==> src/rtl/sd_block_reader_pkg.sv <==
`default_nettype none
// ============================================================================
//  Module      : sd_block_reader_pkg
//  Description : Shared definitions for the SD block read path. Holds the
//                token byte values, err_code encodings, reader state
//                encodings and a small token classification helper.
//  Ports       : none (package)
//  Revision    : 1.0 - initial release
// ============================================================================
package sd_block_reader_pkg;

   // Token bytes seen on MISO
   localparam logic [7:0] SD_TOKEN_START = 8'hFE;
   localparam logic [7:0] SD_IDLE_BYTE   = 8'hFF;

   // err_code encodings
   localparam logic [1:0] ERR_NONE    = 2'b00;
   localparam logic [1:0] ERR_TIMEOUT = 2'b01;
   localparam logic [1:0] ERR_TOKEN   = 2'b10;

   // Reader state encodings
   typedef enum logic [2:0] {
      ST_IDLE   = 3'd0,
      ST_HUNT   = 3'd1,
      ST_DATA   = 3'd2,
      ST_CRC    = 3'd3,
      ST_FINISH = 3'd4
   } state_t;

   // A data error token has an all-zero upper nibble.
   function automatic logic is_error_token(input logic [7:0] b);
      return (b[7:4] == 4'h0);
   endfunction

endpackage
`default_nettype wire

==> src/rtl/sd_byte_fifo.sv <==
`default_nettype none
// ============================================================================
//  Module      : sd_byte_fifo
//  Description : Synchronous byte FIFO. Write at cycle T is visible at the
//                read side at T+1. Push and pop in the same cycle are
//                accepted at any fill level; pop on empty is ignored.
//  Ports       : clk, rst      - clock, synchronous active-high reset (flush)
//                push, wr_data - write request and data
//                pop, rd_data  - read request and head byte (0 when empty)
//                full, empty   - fill flags
//                count         - current number of entries
//  Revision    : 1.0 - initial release
// ============================================================================
module sd_byte_fifo #(
   parameter int DEPTH = 16
) (
   input  logic                       clk,
   input  logic                       rst,
   input  logic                       push,
   input  logic [7:0]                 wr_data,
   input  logic                       pop,
   output logic [7:0]                 rd_data,
   output logic                       full,
   output logic                       empty,
   output logic [$clog2(DEPTH):0]     count
);

   localparam int c_aw = $clog2(DEPTH);
   localparam int c_cw = c_aw + 1;

   logic [7:0]      r_mem [DEPTH];
   logic [c_aw-1:0] r_wr_ptr;
   logic [c_aw-1:0] r_rd_ptr;
   logic [c_cw-1:0] r_count;

   logic w_pop_ok;
   logic w_push_ok;

   assign empty     = (r_count == '0);
   assign full      = (r_count == c_cw'(DEPTH));
   assign count     = r_count;
   assign w_pop_ok  = pop && !empty;
   // A pop in the same cycle frees the slot, so push is legal even when full.
   assign w_push_ok = push && (!full || w_pop_ok);
   assign rd_data   = empty ? 8'h00 : r_mem[r_rd_ptr];

   always_ff @(posedge clk) begin
      if (w_push_ok) begin
         r_mem[r_wr_ptr] <= wr_data;
      end
   end

   always_ff @(posedge clk) begin
      if (rst) begin
         r_wr_ptr <= '0;
         r_rd_ptr <= '0;
         r_count  <= '0;
      end else begin
         if (w_push_ok) begin
            r_wr_ptr <= r_wr_ptr + 1'b1;
         end
         if (w_pop_ok) begin
            r_rd_ptr <= r_rd_ptr + 1'b1;
         end
         case ({w_push_ok, w_pop_ok})
            2'b10:   r_count <= r_count + 1'b1;
            2'b01:   r_count <= r_count - 1'b1;
            default: r_count <= r_count;
         endcase
      end
   end

endmodule
`default_nettype wire

==> src/rtl/sd_block_reader.sv <==
`default_nettype none
// ============================================================================
//  Module      : sd_block_reader
//  Description : Reads one SD data block after CMD17. Polls the SPI byte
//                engine for the start token, streams the payload into an
//                output FIFO, captures the 16-bit CRC and reports timeout
//                or error-token aborts. Payload requests are only issued
//                when a FIFO slot is free, so a stalled consumer stalls SPI.
//  Ports       : MasterCLK, Reset          - clock, sync active-high reset
//                start                     - begin one block read
//                byte_req/byte_valid/byte_data - SPI byte engine handshake
//                out_valid/out_data/out_ready  - payload stream to consumer
//                busy, done, error, err_code   - status
//                crc                       - last received block CRC
//  Revision    : 1.0 - initial release
// ============================================================================
module sd_block_reader
   import sd_block_reader_pkg::*;
#(
   parameter int BLOCK_BYTES   = 512,
   parameter int TOKEN_TIMEOUT = 1024,
   parameter int FIFO_DEPTH    = 16
) (
   input  logic        MasterCLK,
   input  logic        Reset,
   input  logic        start,
   output logic        byte_req,
   input  logic        byte_valid,
   input  logic [7:0]  byte_data,
   output logic        out_valid,
   output logic [7:0]  out_data,
   input  logic        out_ready,
   output logic        busy,
   output logic        done,
   output logic        error,
   output logic [1:0]  err_code,
   output logic [15:0] crc
);

   localparam int c_cnt_max = (TOKEN_TIMEOUT > BLOCK_BYTES) ? TOKEN_TIMEOUT : BLOCK_BYTES;
   localparam int c_cnt_w   = $clog2(c_cnt_max + 1);
   localparam int c_fcw     = $clog2(FIFO_DEPTH) + 1;

   state_t               r_state;
   logic                 r_outstanding;
   logic                 r_byte_req;
   logic                 r_busy;
   logic                 r_done;
   logic                 r_error;
   logic [1:0]           r_err_code;
   logic [15:0]          r_crc;
   logic [7:0]           r_crc_hi;
   logic                 r_crc_second;
   logic [c_cnt_w-1:0]   r_count;

   logic                 w_accept;
   logic                 w_push;
   logic                 w_pop;
   logic                 w_full;
   logic                 w_empty;
   logic [c_fcw-1:0]     w_fifo_count;
   logic [c_fcw-1:0]     w_fill_after_push;

   // Only a strobe answering our own request is meaningful.
   assign w_accept          = byte_valid && r_outstanding;
   assign w_push            = w_accept && (r_state == ST_DATA);
   assign w_pop             = out_valid && out_ready;
   assign w_fill_after_push = w_fifo_count + c_fcw'(1);

   sd_byte_fifo #(
      .DEPTH (FIFO_DEPTH)
   ) u_fifo (
      .clk     (MasterCLK),
      .rst     (Reset),
      .push    (w_push),
      .wr_data (byte_data),
      .pop     (w_pop),
      .rd_data (out_data),
      .full    (w_full),
      .empty   (w_empty),
      .count   (w_fifo_count)
   );

   assign out_valid = !w_empty;
   assign byte_req  = r_byte_req;
   assign busy      = r_busy;
   assign done      = r_done;
   assign error     = r_error;
   assign err_code  = r_err_code;
   assign crc       = r_crc;

   always_ff @(posedge MasterCLK) begin
      if (Reset) begin
         r_state       <= ST_IDLE;
         r_outstanding <= 1'b0;
         r_byte_req    <= 1'b0;
         r_busy        <= 1'b0;
         r_done        <= 1'b0;
         r_error       <= 1'b0;
         r_err_code    <= ERR_NONE;
         r_crc         <= 16'h0000;
         r_crc_hi      <= 8'h00;
         r_crc_second  <= 1'b0;
         r_count       <= '0;
      end else begin
         r_byte_req <= 1'b0;
         r_done     <= 1'b0;
         r_error    <= 1'b0;

         case (r_state)
            ST_IDLE: begin
               if (start) begin
                  r_state       <= ST_HUNT;
                  r_busy        <= 1'b1;
                  r_byte_req    <= 1'b1;
                  r_outstanding <= 1'b1;
                  r_count       <= '0;
                  r_err_code    <= ERR_NONE;
                  r_crc_second  <= 1'b0;
               end
            end

            ST_HUNT: begin
               if (w_accept) begin
                  r_outstanding <= 1'b0;
                  if (byte_data == SD_TOKEN_START) begin
                     r_state <= ST_DATA;
                     r_count <= '0;
                  end else if (is_error_token(byte_data)) begin
                     r_state    <= ST_IDLE;
                     r_busy     <= 1'b0;
                     r_error    <= 1'b1;
                     r_err_code <= ERR_TOKEN;
                  end else if (r_count == c_cnt_w'(TOKEN_TIMEOUT - 1)) begin
                     r_state    <= ST_IDLE;
                     r_busy     <= 1'b0;
                     r_error    <= 1'b1;
                     r_err_code <= ERR_TIMEOUT;
                  end else begin
                     // Idle fill and unknown bytes both keep polling.
                     r_count       <= r_count + 1'b1;
                     r_byte_req    <= 1'b1;
                     r_outstanding <= 1'b1;
                  end
               end
            end

            ST_DATA: begin
               if (w_accept) begin
                  r_outstanding <= 1'b0;
                  if (r_count == c_cnt_w'(BLOCK_BYTES - 1)) begin
                     r_state       <= ST_CRC;
                     r_count       <= '0;
                     r_byte_req    <= 1'b1;
                     r_outstanding <= 1'b1;
                  end else begin
                     r_count <= r_count + 1'b1;
                     // The byte being pushed now already occupies a slot.
                     if (w_fill_after_push < c_fcw'(FIFO_DEPTH)) begin
                        r_byte_req    <= 1'b1;
                        r_outstanding <= 1'b1;
                     end
                  end
               end else if (!r_outstanding && !w_full) begin
                  r_byte_req    <= 1'b1;
                  r_outstanding <= 1'b1;
               end
            end

            ST_CRC: begin
               if (w_accept) begin
                  if (!r_crc_second) begin
                     r_crc_hi      <= byte_data;
                     r_crc_second  <= 1'b1;
                     r_byte_req    <= 1'b1;
                     r_outstanding <= 1'b1;
                  end else begin
                     r_outstanding <= 1'b0;
                     r_crc         <= {r_crc_hi, byte_data};
                     r_done        <= 1'b1;
                     r_busy        <= 1'b0;
                     r_state       <= ST_FINISH;
                  end
               end
            end

            ST_FINISH: begin
               r_state <= ST_IDLE;
            end

            default: begin
               r_state <= ST_IDLE;
            end
         endcase
      end
   end

endmodule
`default_nettype wire
==> config.mk <==
export PLATFORM = ihp-sg13g2
export DESIGN_NAME = sd_block_reader
export DESIGN_NICKNAME = d
export VERILOG_FILES = /design/src/rtl/sd_block_reader_pkg.sv /design/src/rtl/sd_byte_fifo.sv /design/src/rtl/sd_block_reader.sv
export SDC_FILE = /design/constraint.sdc
export NUM_CORES = 1
export LEC_CHECK = 0
export BUFFER_PORTS_ARGS = -buffer_cell sg13g2_buf_2
export CORE_MARGIN = 20
export CORE_UTILIZATION = 61
export CTS_CLUSTER_DIAMETER = 40
export DETAILED_ROUTE_END_ITERATION = 6
export PLACE_DENSITY = 0.82
export RECOVER_POWER = 100
export SYNTH_ARGS = -nofsm -noshare
export SYNTH_HDL_FRONTEND = slang
export SYNTH_HIERARCHICAL = 1
export SYNTH_SLANG_ARGS = --single-unit
export TNS_END_PERCENT = 30
==> constraint.sdc <==
create_clock -name MasterCLK -period 2.2 [get_ports MasterCLK]
set_clock_uncertainty 0.15 [all_clocks]
set_input_delay 0.22 -clock MasterCLK [delete_from_list [all_inputs] [get_ports MasterCLK]]
set_output_delay 0.22 -clock MasterCLK [all_outputs]
set_load 0.01 [all_outputs]
# --- Word-level counts from Yosys, hierarchy flattened ---
# Memories as Yosys holds them, arrays and structs flattened. A register that Yosys moved wholly into a read port is not among the register bits.
# Index checks and enable logic that the tools add are counted.
totals:
  reg_bits: 59
  latch_bits: 0
  ram_bits: 128
  romBits: 0
  inputBits: 13
  output_inout_bits: 31
  n_memories: 1
mem_list:
  columns: ["name", "depth", "width", "rd", "rd_clocked_by_memory_dff", "wr", "line", "source"]
  rows:
  - ["u_fifo.r_mem", 16, 8, 1, 1, 1, "sd_byte_fifo.sv:31", "logic [7:0] r_mem [DEPTH];"]
classes:
  addsub: 5
  mul: 0
  n_div: 0
  n_lt_le_gt_ge: 1
  eq_ne: 21
  shifts: 0
  n_mux: 61
  n_bitwise: 4
  reduce_logical: 29
ops:
  columns: ["operator", "n"]
  rows:
  - ["11-bit two-way mux", 7]
  - ["11-bit one-hot mux with 3 select lines", 1]
  - ["1-bit two-way mux", 29]
  - ["3-bit two-way mux", 9]
  - ["7-bit AND reduction", 2]
  - ["2-bit != test, second input constant", 6]
  - ["3-bit one-hot mux with 4 select lines", 1]
  - ["11-bit by 1-bit adder with 11-bit output, second input constant", 1]
  - ["11-bit by 10-bit == test with 1-bit output, second input constant", 1]
  - ["11-bit by 9-bit == test with 1-bit output, second input constant", 1]
  - ["2-bit two-way mux", 5]
  - ["5-bit one-hot mux with 2 select lines", 1]
  - ["5-bit AND reduction", 2]
  - ["3-bit != test, second input constant", 3]
  - ["3-bit AND reduction", 3]
  - ["4-bit by 1-bit adder with 4-bit output, second input constant", 2]
  - ["8-bit == test, second input constant", 1]
  - ["4-bit two-way mux", 2]
  - ["8-bit two-way mux", 1]
  - ["1-bit one-hot mux with 4 select lines", 2]
  - ["3-bit by 2-bit == test with 1-bit output, second input constant", 2]
  - ["1-bit logical AND", 6]
  - ["6-bit AND reduction", 1]
  - ["2-bit nonzero test", 3]
  - ["23 further kinds", 29]

# --- Longest topological paths before layout ---
# Gate-level depths: netlist of the first run.
logic_depth:
  depth_word: 8
  ltp_mapped: 13
  ltp_nobuf: 9

# --- Hierarchy ---
# Netlist of the first run, hierarchy kept.
modules_own_cells:
  columns: ["mod", "n_inst", "cells_each", "area_each_um2"]
  rows:
  - ["sd_byte_fifo", 1, 478, 12642.7]
  - ["sd_block_reader", 1, 268, 4338.2]

# --- Worst setup path before layout of the first run ---
# Ideal clock, no wire load.
synth_timing:
  kind: "register to register"
  from: "reg u_fifo.r_count[0] (netlist: u_fifo/count[0])"
  to: "mem u_fifo.r_mem[12][0]"
  t_arrival_ns: 1.359
  required_ns: 1.928
  slack_ns: 0.569
  path_stages_with_launch: 14
  path_buffers: 4
  cell_sequence: "dfrbpq_1 > buf_8 > nor4_2 > nand2_2 > inv_1 > nor2b_1 > buf_4 > nor2b_2 > and2_1 > buf_4 > nor4_2 > nand3_1 > buf_4 > mux2_1"
synth_between:
  elab_chain_cells: 8
  elab_cells_between_ends: 10
  classes_between: "eq/ne (1); mux (2); reduce/logical (7)"
synth_lines:
  columns: ["element", "line", "source"]
  rows:
  - ["start, declared", "sd_byte_fifo.sv:34", "logic [c_cw-1:0] r_count;"]
  - ["start signal, assigned", "sd_byte_fifo.sv:66", "2'b10: r_count <= r_count + 1'b1;"]
  - ["start signal, assigned", "sd_byte_fifo.sv:67", "2'b01: r_count <= r_count - 1'b1;"]
  - ["start signal, assigned", "sd_byte_fifo.sv:68", "default: r_count <= r_count;"]
  - ["5-bit zero test", "sd_byte_fifo.sv:39", "assign empty = (r_count == '0);"]
  - ["via w_empty", "sd_block_reader.sv:60", "logic w_empty;"]
  - ["1-bit zero test", "sd_block_reader.sv:84", "assign out_valid = !w_empty;"]
  - ["1-bit logical AND", "sd_block_reader.sv:67", "assign w_pop = out_valid && out_ready;"]
  - ["via w_pop", "sd_block_reader.sv:58", "logic w_pop;"]
  - ["1-bit logical AND", "sd_byte_fifo.sv:42", "assign w_pop_ok = pop && !empty;"]
  - ["1-bit logical OR", "sd_byte_fifo.sv:44", "assign w_push_ok = push && (!full || w_pop_ok);"]
  - ["1-bit logical AND", "sd_byte_fifo.sv:44", null]
  - ["1-bit two-way mux", "sd_byte_fifo.sv:48", "if (w_push_ok) begin"]
  - ["1-bit two-way mux (not written as such)", "sd_byte_fifo.sv:49", "r_mem[r_wr_ptr] <= wr_data;"]
  - ["end, declared", "sd_byte_fifo.sv:31", null]
# The timed path passes the listed nets, and every way through them passes these cells.

==> results of run 1 <==
-- tightest hold or removal path, stage by stage --
cell and delay [ns]:
buf_2 0.06, nand2_1 0.08, nor4_1 0.08, a21oi_1 0.05
nor2_1 0.03
-- Yosys cell counts, types with 16 or more instances --
| master | count | share of area (%) |
|---|---|---|
| buf_2 | 16 | 0.85 |
| o21ai_1 | 17 | 0.91 |
| nor2_1 | 37 | 1.6 |
| nand2_1 | 65 | 2.8 |
| buf_1 | 33 | 1.4 |
| mux4_1 | 40 | 9.0 |
| and2_1 | 20 | 1.1 |
| a21oi_1 | 39 | 2.1 |
| mux2_1 | 134 | 14 |
| dfrbpq_1 | 191 | 55 |
-- routing by layer --
layer | up-vias | global-route usage [%] | wire length (um)
Metal3 | 102 | 13.7 | 12000
Metal5 | - | 0 | 2
Metal1 | 3230 | - | -
Metal4 | 2 | 0 | 629
Metal2 | 2816 | 22.3 | 15100
-- repair_timing --
item / 4_1_cts / 5_1_grt
setup endpoints to repair: 0 / 0
hold endpoints to repair: 32 / 0
hold buffers: 9 / 0
-- cell type report --
class	count	area (um^2)	area share [%]
Sequential cell	191	9360	46.6
Multi-Input combinational cell	468	6700	33.4
Clock buffer	49	1500	7.49
Tie cell	191	1390	6.90
Timing Repair Buffer	126	1050	5.25
Inverter	14	76.2	0.379
Clock inverter	1	5.44	0.0271
-- power groups by stage --
stage,logic [uW],registers [uW],clock network [uW]
after floorplan,140,4780,0
after global placement,184,4780,0
after detailed placement,185,4780,0
after CTS,197,4740,3240
after global routing,224,4740,3380
final,201,4740,3220
-- cell families (layout without fill, tap and decap cells) --
group / Yosys count / in the layout / synth area share [%]
and+or+nand+nor: 210 / 210 / 11.3
other: 2 / 191 / 0.0855
buffers and inverters: 85 / 190 / 4.98
DFF: 191 / 191 / 55.1
xor gates and xnor gates: 16 / 16 / 1.37
AOI/OAI and AO/OA: 68 / 68 / 3.91
muxes: 174 / 174 / 23.3
-- registers in the layout, indices dropped and copies added (netlist names), 3 cells and up, named ones only --
signal           cells
r_count             11
r_crc_hi             8
u_fifo/r_wr_ptr      4
crc                 16
u_fifo/r_mem       128
u_fifo/r_rd_ptr      4
u_fifo/count         5
r_state              3
-- worst min path at each step --
stage	startpoint	end
after floorplan	r_crc_hi[2]	crc[10]
after global placement	crc[0]	crc[0]
after detailed placement	crc[15]	crc[15]
after CTS	byte_valid	r_crc_second
after global routing	byte_valid	r_crc_second
final	byte_valid	r_crc_second
-- through the flow --
step           power, uW  hold WS [ns]  cell area (um^2)
2_1_floorplan       4920         0.124             18400
3_3_place_gp        4970         0.136             18500
3_5_place_dp        4970         0.141             18500
4_1_cts             8170        0.0254             20200
5_1_grt             8350        0.0481             20100
6_report            8170        0.0457             20100
==> results.py, run 1 <==
metrics = {
    "placed_design": {
        "place.gp.congestion": 0.461,
        "post-place-ws_ns": 0.317,
        "dp_hpwl_mm": 20.3,
        "port-buffer-count": 43,
        "placed_cells": 981,
    },
    "clocking": {
        "cts_buffer_depth": 3,
        "clock-sinks": 191,
        "cts_setup_buffers": 0,
        "cts_inserted_buffers": 49,
        "clock-root-buffer": "buf_8",
        "path_clk_slew_ns": 0.03,
        "postCtsResizedCells": 0,
        "cts_tree": "built",
        "worstSkewPairLatency_ns": 0.37,
        "cts.htree.levels": 5,
    },
    "setup_path": {
        "arrival_ns": 1.70,
        "cp_top_family": "multiplexers",
        "reg2reg_depth": 9,
        "crit_required_ns": 1.83,
        "critPathMaxStageDelay_ns": 0.37,
        "worst_setup_path_end_kind": "primary output",
        "cp.buffers_inverters": 2,
        "reg2reg_slack_ns": 0.20,
        "crit_cells": 5,
        "r2r-end": "u_fifo/r_mem[12][5]",
        "r2r-start": "r_state[1]",
        "crit_path_cell_trace": "buf_1 -> mux4_1 -> mux4_1 -> and2_1 -> buf_1",
        "critPathKind": "register to primary output",
        "worstPathMaxFanout": 7,
        "crit_path_top_delay_cell": "dfrbpq_1",
        "crit_path_start_kind": "register",
        "cp-endpoint": "out_data[4]",
    },
    "finish": {
        "fin_cells": 1040,
        "syn_to_final_growth_pct": 18.3,
        "drive_gt1_share_pct": 7.50,
        "antenna_cells": 0,
        "mostFrequentLayoutCells": "dfrbpq_1 (191), tiehi (191), mux2_1 (134)",
        "fillers": 1060,
        "finish.utilization_pct": 74.2,
        "final_nets": 1054,
    },
    "sta": {
        "rsz0062_at_grt": "false",
        "drv_slew": 0,
        "fanout_violations": 1,
        "finalSetupViolCount": 0,
        "fmax_mhz": 483,
        "min_period_ns": 2.07,
        "slew_headroom_pct": 83.2,
        "finalSetupTns_ns": 0,
        "finalHoldViolCount": 0,
        "fin_crit_sh_pct": 94.1,
        "setup_ws_ns": 0.130,
        "tightest_slew_ns": 0.420,
    },
    "die": {
        "num_rows": 43,
        "die_y_um": 207,
        "tap_cells": 0,
        "dieArea_um2": 42800,
        "ios": 44,
        "coreArea_um2": 27100,
        "die_width_um": 207,
        "initial_core_util_pct": 62.7,
    },
    "drt": {
        "wl_per_cell_um": 26.7,
        "drc": 0,
        "vias_per_cell": 5.91,
        "postRouteWirelength_mm": 27.7,
        "drt_iter0_drc": 214,
        "drt-pass1-iter-count": 4,
        "final_antenna_net_count": 0,
        "vias": 6150,
    },
    "synthesis": {
        "synth_warnings": 4,
        "ys.flop_type": "dfrbpq_1",
        "ys_seq_elements": 191,
        "ys_seq_area_share_pct": 55.1,
        "yosys.cell_types.count": 40,
        "syn_area_um2": 17000,
        "syn_area_per_cell_um2": 22.8,
        "synthCells": 746,
    },
    "power": {
        "p_clk_share_pct": 39.5,
        "seq_power_share_pct": 58.1,
        "power_switching_uw": 1210,
        "combPwrFrac_pct": 2.5,
        "p_leak_uw": 0.577,
        "internal_power_uw": 6960,
        "peakVddDrop_mv": 5.37,
        "p_per_area_nw_per_um2": 407,
        "swShare_pct": 14.8,
    },
    "outcome": {
        "status": "complete, but fails checks",
        "violations": "max-fanout violations",
    },
    "global_routing": {
        "grt_usage_pct": 8.77,
        "grt_max_degree": 17,
        "antenna_found_initial": 0,
        "grt_pass1_vias": 6484,
        "grt_pass1_wl_mm": 43.3,
        "grt_overflow": 0,
    },
    "flow_run": {
        "max_cap_violations": 0,
    },
    "worst_hold_path": {
        "hold_class": "primary input to register",
        "hold_depth": 5,
    },
}
Note: power is estimated with default switching activity, not from simulation.
==> run 2, diff against run 1 <==
==> constraint.sdc (replaced) <==
create_clock -name MasterCLK -period 2.2 [get_ports MasterCLK]
set_clock_uncertainty 0.15 [all_clocks]
set_input_delay 0.44 -clock MasterCLK [delete_from_list [all_inputs] [get_ports MasterCLK]]
set_output_delay 0.44 -clock MasterCLK [all_outputs]
set_load 0.01 [all_outputs]
==> results.py, run 2 (same netlist as run 1, synthesis figures left out) <==
metrics = {
    "sta": {
        "fmax_mhz": 470,
        "finalSetupViolCount": 0,
        "drv_slew": 0,
        "tightest_slew_ns": 0.380,
        "fin_crit_sh_pct": 96.6,
        "slew_headroom_pct": 84.8,
        "setup_ws_ns": 0.0740,
        "rsz0062_at_grt": "false",
        "finalHoldViolCount": 0,
        "finalSetupTns_ns": 0,
        "min_period_ns": 2.13,
        "fanout_violations": 1,
    },
    "clocking": {
        "cts_buffer_depth": 3,
        "path_clk_slew_ns": 0.03,
        "cts_tree": "built",
        "worstSkewPairLatency_ns": 0.37,
        "cts.htree.levels": 5,
        "clock-root-buffer": "buf_8",
        "cts_inserted_buffers": 49,
        "clock-sinks": 191,
    },
    "power": {
        "internal_power_uw": 6950,
        "p_leak_uw": 0.575,
        "swShare_pct": 14.6,
        "peakVddDrop_mv": 5.00,
        "power_switching_uw": 1180,
        "p_per_area_nw_per_um2": 407,
        "p_clk_share_pct": 39.4,
        "combPwrFrac_pct": 2.4,
        "seq_power_share_pct": 58.3,
    },
    "finish": {
        "final_common_cell": "tiehi",
        "final_area_um2": 20000,
        "final_nets": 1049,
        "mostFrequentLayoutCells": "tiehi (191), dfrbpq_1 (188), mux2_1 (134)",
        "largest_reg_flops": 128,
        "syn_to_final_growth_pct": 17.7,
        "drive_gt1_share_pct": 8.41,
        "fillers": 1080,
        "top_register": "u_fifo/r_mem",
        "antenna_cells": 0,
    },
    "placed_design": {
        "port-buffer-count": 43,
        "place.gp.congestion": 0.461,
        "postPlaceCellArea_um2": 18600,
        "dp_hpwl_mm": 20.7,
        "post-place-ws_ns": 0.228,
    },
    "setup_path": {
        "critPathMaxStageDelay_ns": 0.29,
        "crit_top_cell": "mux4_1",
        "critPathKind": "register to primary output",
        "arrival_ns": 1.54,
        "crit_path_cell_trace": "buf_4 -> mux4_1 -> mux4_1 -> and2_1 -> buf_1",
        "cp.buffers_inverters": 2,
        "worstPathMaxFanout": 7,
        "crit_required_ns": 1.61,
        "worst_setup_path_end_kind": "primary output",
        "crit_path_start_kind": "register",
        "cp_top_family": "multiplexers",
        "crit_path_top_delay_cell": "mux4_1",
    },
    "global_routing": {
        "grt_overflow": 0,
        "grt_usage_pct": 9.04,
        "antenna_found_initial": 0,
        "grt_max_degree": 17,
        "grt_pass1_vias": 6423,
        "grt_pass1_wl_mm": 44.2,
    },
    "die": {
        "die_y_um": 207,
        "coreArea_um2": 27100,
        "num_rows": 43,
        "tap_cells": 0,
        "initial_core_util_pct": 62.7,
        "ios": 44,
        "die_width_um": 207,
        "dieArea_um2": 42800,
    },
    "drt": {
        "wl_metal4_um": 769,
        "postRouteWirelength_mm": 28.5,
        "drt-metal2-wl_mm": 15.7,
        "wl_per_cell_um": 27.5,
        "drt-pass1-iter-count": 4,
        "vias_per_cell": 5.87,
        "final_antenna_net_count": 0,
        "vias": 6079,
        "drt_iter0_drc": 267,
        "route.metal3.wl_mm": 12.0,
        "drc": 0,
    },
    "outcome": {
        "status": "complete, but fails checks",
        "violations": "max-fanout violations",
    },
    "flow_run": {
        "max_cap_violations": 0,
    },
    "worst_hold_path": {
        "hold_class": "primary input to register",
    },
}
run 2: changes by cell type in the layout (fill, tap and decap cells not counted), moves of 2 or more:
cell           delta
buf_1             +2
dfrbpq_1          -3
dfrbpq_2          +3
dlygate4sd3_1     -9
nor2_1            -4
nor2_2            +4
run 2: final timing paths:
path	startpoint	to	slack, ns	cells after the start
max reg2reg	u_fifo/count[4]	u_fifo/count[4]	0.24	10
min reg2reg	err_code[0]	err_code[0]	0.14	2
max	register	out_data[2]	0.07	5
min	Reset	r_outstanding	0.09	2
run 2: metal layers:
metal / track usage, % / share of wire (%)
Metal5: 0 / 0.025
Metal4: 0.0944 / 2.7
Metal3: 14.0 / 42
Metal2: 23.1 / 55
run 2: cell type report:
class / instances / area (um^2) / share of cell area [%]
tie: 191 / 1390 / 6.93
inverter: 14 / 78.0 / 0.390
clock buffer: 49 / 1500 / 7.52
clock inverter: 1 / 5.44 / 0.0272
multi-input combinational: 468 / 6700 / 33.5
sequential: 191 / 9360 / 46.8
timing repair buffer: 121 / 954 / 4.77
run 2: repair_timing:
action	in CTS	in global routing
setup buffers	0	0
gates resized for setup	2	3
hold buffers	0	0
setup endpoints to repair	7	6
run 2: stage by stage:
step	total power (uW)	utilization, %	hold WS [ns]	cells
2_1_floorplan	4920	-	0.124	935
3_3_place_gp	4960	68.6	0.134	985
3_5_place_dp	4970	68.6	0.141	985
4_1_cts	8150	74.2	0.0810	1035
5_1_grt	8330	73.9	0.0924	1035
6_report	8140	73.9	0.0886	1035
run 2: worst register-to-register path: cells and delay by family (launching register included):
family	cells	stage delay, ns
mux	1	0.20
compound gates	1	0.07
simple gates	5	0.82
buf+inv	3	0.37
flops	1	0.25
run 2: power by group through the flow:
| stage | clock network [uW] | logic (uW) | registers, uW |
|---|---|---|---|
| after floorplan | 0 | 140 | 4780 |
| after global placement | 0 | 182 | 4780 |
| after detailed placement | 0 | 183 | 4780 |
| after CTS | 3220 | 185 | 4740 |
| after global routing | 3380 | 213 | 4740 |
| final | 3200 | 191 | 4740 |
==> run 3, diff against run 2 <==
CELL_PAD_IN_SITES_DETAIL_PLACEMENT = 1   (was default)
CELL_PAD_IN_SITES_GLOBAL_PLACEMENT = 1   (was default)
CORE_UTILIZATION = 52   (was 61)
PLACE_DENSITY = default   (was 0.82)
PLACE_DENSITY_LB_ADDON = 0.1   (was default)
==> results.py, run 3 (same netlist as run 1, synthesis figures left out) <==
metrics = {
    "outcome": {
        "status": "complete, but fails checks",
        "violations": "max-fanout violations",
    },
    "finish": {
        "fillers": 1882,
        "largest_reg_flops": 128,
        "mostFrequentLayoutCells": "tiehi (191), dfrbpq_1 (188), mux2_1 (134)",
        "final_nets": 1052,
        "multi_input_area_um2": 6730,
        "final_area_um2": 20000,
        "antenna_cells": 0,
        "top_register": "u_fifo/r_mem",
        "drive_gt1_share_pct": 8.77,
        "regArea_um2": 9360,
        "finish.utilization_pct": 62.5,
        "syn_to_final_growth_pct": 18.0,
        "final_common_cell": "tiehi",
    },
    "power": {
        "seq_power_share_pct": 58.1,
        "p_clk_share_pct": 39.5,
        "swShare_pct": 14.8,
        "power_switching_uw": 1210,
        "p_per_area_nw_per_um2": 407,
        "p_leak_uw": 0.770,
        "internal_power_uw": 6950,
        "power.total_uw": 8160,
        "combPwrFrac_pct": 2.4,
        "peakVddDrop_mv": 12.0,
    },
    "sta": {
        "tightest_slew_ns": 0.356,
        "min_period_ns": 2.09,
        "fanout_violations": 1,
        "fin_crit_sh_pct": 95.2,
        "setup_ws_ns": 0.105,
        "drv_slew": 0,
        "slew_headroom_pct": 85.8,
        "finalSetupViolCount": 0,
        "finalHoldViolCount": 0,
        "rsz0062_at_grt": "false",
        "finalSetupTns_ns": 0,
        "fmax_mhz": 477,
    },
    "placed_design": {
        "dp_hpwl_mm": 23.1,
        "port-buffer-count": 43,
        "post-place-ws_ns": 0.158,
        "place.gp.congestion": 0.468,
        "postPlaceCellArea_um2": 18600,
    },
    "drt": {
        "dr.max_layer_used": "Metal4",
        "wl_per_cell_um": 29.8,
        "drc": 0,
        "drt-pass1-iter-count": 4,
        "wl_metal4_um": 416,
        "postRouteWirelength_mm": 31.0,
        "drt-metal2-wl_mm": 17.2,
        "drt_iter0_drc": 212,
        "route.metal3.wl_mm": 13.3,
        "vias_per_cell": 5.89,
        "final_antenna_net_count": 0,
        "vias": 6113,
    },
    "clocking": {
        "cts.htree.levels": 5,
        "path_clk_slew_ns": 0.03,
        "cts_hold_buf": 0,
        "cts_inserted_buffers": 49,
        "clock-sinks": 191,
        "clock-root-buffer": "buf_8",
        "cts_tree": "built",
        "worstSkewPairLatency_ns": 0.37,
        "cts_setup_buffers": 0,
        "cts_buffer_depth": 3,
    },
    "worst_hold_path": {
        "hold_depth": 2,
        "hp-start": "Reset",
        "hold_class": "primary input to register",
    },
    "setup_path": {
        "r2r-end": "u_fifo/r_mem[12][7]",
        "worst_setup_path_end_kind": "primary output",
        "crit_required_ns": 1.61,
        "crit_path_start_kind": "register",
        "arrival_ns": 1.50,
        "reg2reg_slack_ns": 0.19,
        "r2r-start": "r_state[1]",
        "worstPathMaxFanout": 7,
        "reg2reg_depth": 9,
        "cp-endpoint": "out_data[0]",
        "critPathKind": "register to primary output",
    },
    "die": {
        "die_width_um": 221,
        "die_y_um": 221,
        "tap_cells": 0,
        "ios": 44,
        "num_rows": 47,
        "initial_core_util_pct": 53.0,
        "dieArea_um2": 48700,
        "coreArea_um2": 32100,
    },
    "global_routing": {
        "grt_max_degree": 17,
        "grt_usage_pct": 8.65,
        "grt_pass1_wl_mm": 48.3,
        "grt_overflow": 0,
        "antenna_found_initial": 0,
        "grt_pass1_vias": 6882,
    },
    "flow_run": {
        "max_cap_violations": 0,
    },
}
[run 3: power by group through the flow]
stage / clock network (uW) / registers (uW) / logic [uW]
6_report: 3220 / 4740 / 195
3_5_place_dp: 0 / 4780 / 188
4_1_cts: 3260 / 4740 / 190
5_1_grt: 3410 / 4740 / 220
2_1_floorplan: 0 / 4780 / 140
3_3_place_gp: 0 / 4780 / 184
[run 3: per-layer routing]
metal	up-vias	GRT usage, %
Metal5	-	0
Metal4	0	0.0365
Metal3	62	13.5
Metal2	2833	22.1
Metal1	3218	-
[run 3: worst min-delay path by stage]
| stage | end | slack, ns |
|---|---|---|
| floorplan | crc[10] | 0.12 |
| global placement | crc[14] | 0.13 |
| detailed placement | crc[14] | 0.14 |
| CTS | r_count[9] | 0.08 |
| global route | r_count[9] | 0.09 |
| finish | r_count[9] | 0.10 |
[run 3: final cells by class]
| class | count | share of cell area (%) |
|---|---|---|
| clock buffer | 49 | 7.51 |
| clock inverter | 1 | 0.0272 |
| inverter | 14 | 0.389 |
| multi-input combinational | 468 | 33.6 |
| sequential | 191 | 46.7 |
| tie | 191 | 6.92 |
| timing repair buffer | 124 | 4.82 |
[run 3: metrics by stage]
step / hold slack (ns) / instances
floorplan: 0.124 / 935
global placement: 0.134 / 988
detailed placement: 0.142 / 988
CTS: 0.0836 / 1038
global route: 0.0917 / 1038
finish: 0.104 / 1038
[run 3: repair_timing]
action                     CTS  global route
hold endpoints to repair     0             0
setup endpoints to repair    8            85
gates cloned                 0             0
pin swaps                    0             0
gates resized for setup      3             3
[run 3: critical path: stages (launching register included)]
cell	delay, ns
dfrbpq_2	0.27
buf_1	0.25
mux4_1	0.21
mux4_1	0.22
and2_1	0.09
buf_1	0.09
